[src/rtl/sram_arb_pkg.sv]
// Shared types and default widths for the SRAM port arbiter.
package sram_arb_pkg;

    localparam int unsigned ADDR_BITS_DEF = 8;
    localparam int unsigned DATA_BITS_DEF = 8;

    typedef enum logic {
        REQ_HOST = 1'b0,
        REQ_ENG  = 1'b1
    } req_t;

    typedef enum logic [1:0] {
        STEP_OFF   = 2'd0,
        STEP_EMPTY = 2'd1,
        STEP_ARMED = 2'd2
    } step_state_t;

endpackage

[src/rtl/sram_port_arbiter_step_credit_gate.sv]
// Step-mode credit FSM: one engine access per step_pulse, credit never exceeds one.
module step_credit_gate
    import sram_arb_pkg::*;
(
    input  logic clk,
    input  logic reset_n,
    input  logic step_mode,
    input  logic step_pulse,
    input  logic eng_gnt,
    output logic credit_c,
    output logic overrun_c
);

    step_state_t state_q, state_d;

    always_ff @(posedge clk or negedge reset_n) begin
        if (!reset_n) state_q <= STEP_OFF;
        else          state_q <= state_d;
    end

    always_comb begin
        state_d   = state_q;
        overrun_c = 1'b0;
        case (state_q)
            STEP_OFF:   if (step_mode) state_d = STEP_EMPTY;
            STEP_EMPTY: if (step_pulse) state_d = STEP_ARMED;
            STEP_ARMED: begin
                if (eng_gnt && !step_pulse)      state_d = STEP_EMPTY;
                else if (!eng_gnt && step_pulse) overrun_c = 1'b1;
            end
            default:    state_d = STEP_OFF;
        endcase
        // Leaving step mode discards any held credit.
        if (state_q != STEP_OFF && !step_mode) begin
            state_d   = STEP_OFF;
            overrun_c = 1'b0;
        end
    end

    assign credit_c = (state_q == STEP_ARMED);

endmodule

[src/rtl/sram_port_arbiter.sv]
// Two-port arbiter for the single-port SRAM: host vs. downscaling engine,
// with step-mode gating of the engine and 1-cycle read-data return routing.
module sram_port_arbiter
    import sram_arb_pkg::*;
#(
    parameter int unsigned ADDR_BITS     = ADDR_BITS_DEF,
    parameter int unsigned DATA_BITS     = DATA_BITS_DEF,
    parameter int unsigned HOST_PRIORITY = 1,
    parameter int unsigned STARVE_LIMIT  = 4
) (
    input  logic                 clk,
    input  logic                 reset_n,
    input  logic                 h_req,
    input  logic                 h_we,
    input  logic [ADDR_BITS-1:0] h_addr,
    input  logic [DATA_BITS-1:0] h_wdata,
    output logic                 h_gnt,
    output logic                 h_rvalid,
    output logic [DATA_BITS-1:0] h_rdata,
    input  logic                 p_req,
    input  logic                 p_we,
    input  logic [ADDR_BITS-1:0] p_addr,
    input  logic [DATA_BITS-1:0] p_wdata,
    output logic                 p_gnt,
    output logic                 p_rvalid,
    output logic [DATA_BITS-1:0] p_rdata,
    input  logic                 step_mode,
    input  logic                 step_pulse,
    output logic                 step_overrun,
    output logic                 p_stalled,
    output logic                 mem_we,
    output logic [ADDR_BITS-1:0] mem_addr,
    output logic [DATA_BITS-1:0] mem_data_in,
    input  logic [DATA_BITS-1:0] mem_data_out
);

    localparam int unsigned STARVE_BITS = $clog2(STARVE_LIMIT + 1);

    logic                   credit;
    logic                   overrun;
    logic                   h_elig;
    logic                   p_elig;
    logic                   contended;
    logic                   eng_wins;
    req_t                   last_q;
    logic [STARVE_BITS-1:0] starve_q;
    logic                   tag_valid_q;
    req_t                   tag_who_q;

    step_credit_gate u_step (
        .clk        (clk),
        .reset_n    (reset_n),
        .step_mode  (step_mode),
        .step_pulse (step_pulse),
        .eng_gnt    (p_gnt),
        .credit_c   (credit),
        .overrun_c  (overrun)
    );

    // Arbitration and memory mux; requests are masked while in reset.
    always_comb begin
        h_elig    = h_req & reset_n;
        p_elig    = p_req & reset_n & (~step_mode | credit);
        contended = h_elig & p_elig;
        if (HOST_PRIORITY != 0) eng_wins = (starve_q == STARVE_BITS'(STARVE_LIMIT));
        else                    eng_wins = (last_q == REQ_HOST);
        h_gnt       = h_elig & ~(p_elig & eng_wins);
        p_gnt       = p_elig & ~(h_elig & ~eng_wins);
        mem_we      = 1'b0;
        mem_addr    = '0;
        mem_data_in = '0;
        if (h_gnt) begin
            mem_we      = h_we;
            mem_addr    = h_addr;
            mem_data_in = h_wdata;
        end else if (p_gnt) begin
            mem_we      = p_we;
            mem_addr    = p_addr;
            mem_data_in = p_wdata;
        end
        p_stalled = p_req & ~p_gnt & reset_n;
    end

    always_ff @(posedge clk or negedge reset_n) begin
        if (!reset_n) begin
            last_q      <= REQ_ENG;
            starve_q    <= '0;
            tag_valid_q <= 1'b0;
            tag_who_q   <= REQ_HOST;
        end else begin
            if (h_gnt)      last_q <= REQ_HOST;
            else if (p_gnt) last_q <= REQ_ENG;
            if (p_gnt)
                starve_q <= '0;
            else if (contended && starve_q != STARVE_BITS'(STARVE_LIMIT))
                starve_q <= starve_q + STARVE_BITS'(1);
            tag_valid_q <= (h_gnt & ~h_we) | (p_gnt & ~p_we);
            tag_who_q   <= p_gnt ? REQ_ENG : REQ_HOST;
        end
    end

    assign h_rvalid     = tag_valid_q & (tag_who_q == REQ_HOST);
    assign p_rvalid     = tag_valid_q & (tag_who_q == REQ_ENG);
    assign h_rdata      = mem_data_out;
    assign p_rdata      = mem_data_out;
    assign step_overrun = overrun;

endmodule
[config.mk]
export PLATFORM = ihp-sg13g2
export DESIGN_NAME = sram_port_arbiter
export DESIGN_NICKNAME = d
export VERILOG_FILES = /design/src/rtl/sram_arb_pkg.sv /design/src/rtl/sram_port_arbiter_step_credit_gate.sv /design/src/rtl/sram_port_arbiter.sv
export SDC_FILE = /design/constraint.sdc
export NUM_CORES = 1
export LEC_CHECK = 0
export ABC_AREA = 1
export BUFFER_PORTS_ARGS = -buffer_cell sg13g2_buf_2
export CAP_MARGIN = 15
export CORE_AREA = 22 22 85 88
export DETAILED_ROUTE_END_ITERATION = 12
export DIE_AREA = 0 0 107 110
export PLACE_DENSITY = 0.77
export SYNTH_ARGS = -nofsm -noshare
export SYNTH_HDL_FRONTEND = slang
export SYNTH_SLANG_ARGS = --single-unit
[constraint.sdc]
create_clock -name clk -period 1.3 [get_ports clk]
set_input_delay 0.26 -clock clk [delete_from_list [all_inputs] [get_ports clk]]
set_output_delay 0.26 -clock clk [all_outputs]
set_load 0.005 [all_outputs]
==> qor.log <==
INFO  outcome        status=finished, final reports clean
INFO  yosys          post_synth_mux_area_share=0
INFO  power_and_ir_drop ir_drop_worst_vdd=14600uV
INFO  timing         slew_viol_final=0
INFO  yosys          yosys_register_bits=7
INFO  clock_network  cts_tree=built
INFO  critical_path  critical_path_source_type=flop
INFO  global_routing maximum_number_of_pins_on_one_net_before_global_route_repair=9
INFO  critical_path  cp.arrival=1.01ns
INFO  power_and_ir_drop seqPwrFrac=0.513
INFO  critical_path  largest_stage_delay_worst_path=0.21ns
INFO  floorplanning  initial_core_util=0.353
INFO  placement      gp_routability_congestion=0.602
INFO  yosys          top_post_synthesis_cells_by_area=dfrbpq_1, nand2_1, nand2_2
INFO  yosys          netlist_area_before_placement=0.00143mm2
INFO  placement      detailed_placer_s_ending_hpwl=3440um
INFO  yosys          number_of_distinct_standard_cells_referenced_by_the_synthesized_netlist=22
INFO  placement      placement.setup.worst_slack=0.0152ns
INFO  power_and_ir_drop netSwitchingFraction=0.283
INFO  final_layout   syn2layout_area_growth=43.8%
INFO  floorplanning  die-height=110um
INFO  power_and_ir_drop power.static_leakage=137nW
INFO  final_layout   drive_above_1_share=0.611
INFO  global_routing first_global_vias=924
INFO  critical_path  critical_path.top_delay_family=simple AND/OR/NAND/NOR gates
INFO  yosys          synth_commonest_cells=nand2_1, nand2_2, buf_1, dfrbpq_1
INFO  yosys          netlist.area_leader.share=0.240
INFO  critical_path  ff2ff_setup_slack=0.39ns
INFO  power_and_ir_drop cell_internal_pwr=0.595mW
INFO  clock_network  clock_latency=0.15ns
INFO  global_routing grt_antenna_before_repair=0
INFO  power_and_ir_drop p_total=0.829mW
INFO  route          detail_route.drc_violations=0
INFO  timing         worst_slack=0.0303ns
INFO  critical_path  path_common_cell=nand2_2
INFO  clock_network  ctsLongestPathBuffers=2
INFO  timing         setup_repair_after_global_routing_missed_its_margin=yes
INFO  placement      placement.io_buffers=62
INFO  clock_network  numCtsBuffers=3
INFO  hold_path      worstHoldPathType=input pin to flop
INFO  route          drt_first_pass_iters=4
INFO  floorplanning  floorplan.die.width=107um
INFO  critical_path  path_cells=inv_4 -> nand2_2 -> a21oi_2 -> nand2b_2 -> and2_2 -> buf_8 -> nand2_2 -> nand2_2 -> buf_2
INFO  final_layout   total_non_filler_cell_area_in_the_finished_layout=0.00205mm2
INFO  timing         min_period=1.27ns
INFO  timing         final_min_period_over_clock_period=0.977
INFO  critical_path  critical_path_peak_fanout=8
INFO  yosys          count_of_synthesis_stage_warnings_from_yosys=1
INFO  power_and_ir_drop power.switching=0.234mW
INFO  final_layout   layout.nets=239
INFO  yosys          leading_cell_type_by_number_of_instances_after_synthesis=nand2_1
INFO  yosys          post_synth_xor_area_fraction=0
INFO  timing         fin_skew=0.00536ns
INFO  route          drt-wirelength-per-cell=21.7um
INFO  floorplanning  placementRows=17
INFO  route          detailroute.via_count=867
INFO  yosys          synth-simple-area-share=0.520
INFO  route          drt.antenna.violating_nets=0
INFO  power_and_ir_drop power.density_cell_area=404mW/mm2
INFO  critical_path  critPathKind=flop to output pin
INFO  clock_network  cell_chosen_for_the_clock_root=buf_2
INFO  critical_path  count_of_buffering_cells_on_the_critical_path_with_inverters_included=3
INFO  timing         slew_headroom=0.943
INFO  yosys          synth_ff_type=dfrbpq_1
INFO  timing         max_fanout_violation_count=0
INFO  floorplanning  tapCellCount=0
INFO  route          drt_iter0_markers=33
INFO  timing         setup_tns=0ns
INFO  floorplanning  core_area=0.00404mm2
INFO  timing         timing_hold_violations_final=0
INFO  global_routing grt_overflow=0
INFO  power_and_ir_drop p_comb_frac=0.373
INFO  placement      dp_cells=178
INFO  final_layout   antenna_cells=0
INFO  power_and_ir_drop clock_share_of_power=0.114
INFO  yosys          synth.net_count=175
INFO  clock_network  htree_levels=1
INFO  timing         worstMarginPinSlew=0.143ns
INFO  global_routing wire_length_of_the_first_global_routing_pass=5950um
INFO  route          vias_per_cell=4.56
INFO  floorplanning  boundaryPins=87
INFO  yosys          synth_comb_area_leader=simple AND/OR/NAND/NOR gates
INFO  global_routing grt_overall_usage=0.0473
INFO  timing         fmaxAchievable=788MHz
INFO  critical_path  cp_slowest_cell=dfrbpq_2
INFO  timing         setup-violations-final=0
INFO  placement      postPlaceCellArea=0.00185mm2
INFO  yosys          syn-instance-count=127
INFO  yosys          sequential_fraction_of_the_synthesis_area=0.240
INFO  route          finalWirelength=4130um
INFO  yosys          yosysTopAreaCell=dfrbpq_1
INFO  floorplanning  die-area=0.0118mm2
INFO  critical_path  endpoint_kind=output pin
INFO  critical_path  crit_required=1.04ns
INFO  yosys          synth_compound_area_frac=0.0419
INFO  job            drv_cap=0
INFO  clock_network  cts.sink_count=7
INFO  final_layout   final_cells=190
INFO  yosys          synth_area_per_cell=11.2um2
INFO  clock_network  clock_transition_at_the_registers_of_the_reported_paths=0.05ns
[power by group through the flow]
stage	clock (mW)	sequential (mW)	combinational [mW]
after floorplan	0	0.414	0.176
after global routing	0.108	0.431	0.349
final	0.0947	0.425	0.309
after global placement	0	0.424	0.253
after detailed placement	0	0.426	0.257
after CTS	0.0972	0.427	0.262
[metrics by stage]
stage	hold WS (ns)	utilization
global placement	0.297	0.457
finish	0.267	0.508
floorplan	0.278	-
global route	0.274	0.508
CTS	0.262	0.471
detailed placement	0.308	0.457
[cell families after synthesis]
family                 after synthesis
AO/OA/AOI/OAI                        6
buffers and inverters               28
flip-flops                           7
AND/OR/NAND/NOR                     86
[layout by cell type (no fill, tap or decap), types with 2 or more instances in the layout]
cell	synthesis	final
buf_2	0	66
nand2_2	21	37
nand2_1	46	30
buf_1	16	12
inv_1	6	7
nor2_1	6	5
buf_8	3	4
dfrbpq_1	7	4
nand3_1	3	3
a21oi_1	3	3
dfrbpq_2	0	3
inv_4	1	2
nand3b_1	2	2
o21ai_1	2	2
nor2b_1	2	2
[metal layers]
layer / global-route usage / wire (um) / vias to the layer above
Metal3: 0.0774 / 1810 / 12
Metal2: 0.115 / 2290 / 353
Metal1: - / - / 502
Metal4: 0.000817 / 25 / 0
Metal5: 0 / 0 / -
[worst paths after layout]
path,from,endpoint,cells past startpoint
hold reg to reg,starve_q[2],starve_q[2],2
setup / recovery,u_step.state_q[0],mem_addr[4],9
max in group asynchronous,reset_n,tag_valid_q,2
setup reg to reg,u_step.state_q[0],u_step.state_q[1],9
min in group asynchronous,reset_n,u_step.state_q[0],2
hold / removal,p_we,tag_valid_q,2
[what timing repair did]
action                     in CTS  in global routing
gates resized for setup         6                 22
setup buffers                   1                  7
pin swaps                       1                  2
setup endpoints to repair      17                 18
hold buffers                    0                  0
hold endpoints to repair        0                  0
[flip-flops by register name, summed over array words and instances (netlist names)]
| register | cells |
|---|---|
| starve_q | 3 |
| tag_valid_q | 1 |
| tag_who_q | 1 |
| u_step.state_q | 2 |
[cell type report]
cell class	instances	area, um2
fillers	261	1990
multi-input cells	92	865
repair buffers	79	753
flip-flops and latches	7	348
inverters	8	54.4
clock buffers	3	27.2
clock inverters	1	5.44
Power figures use the tool's default switching activity.
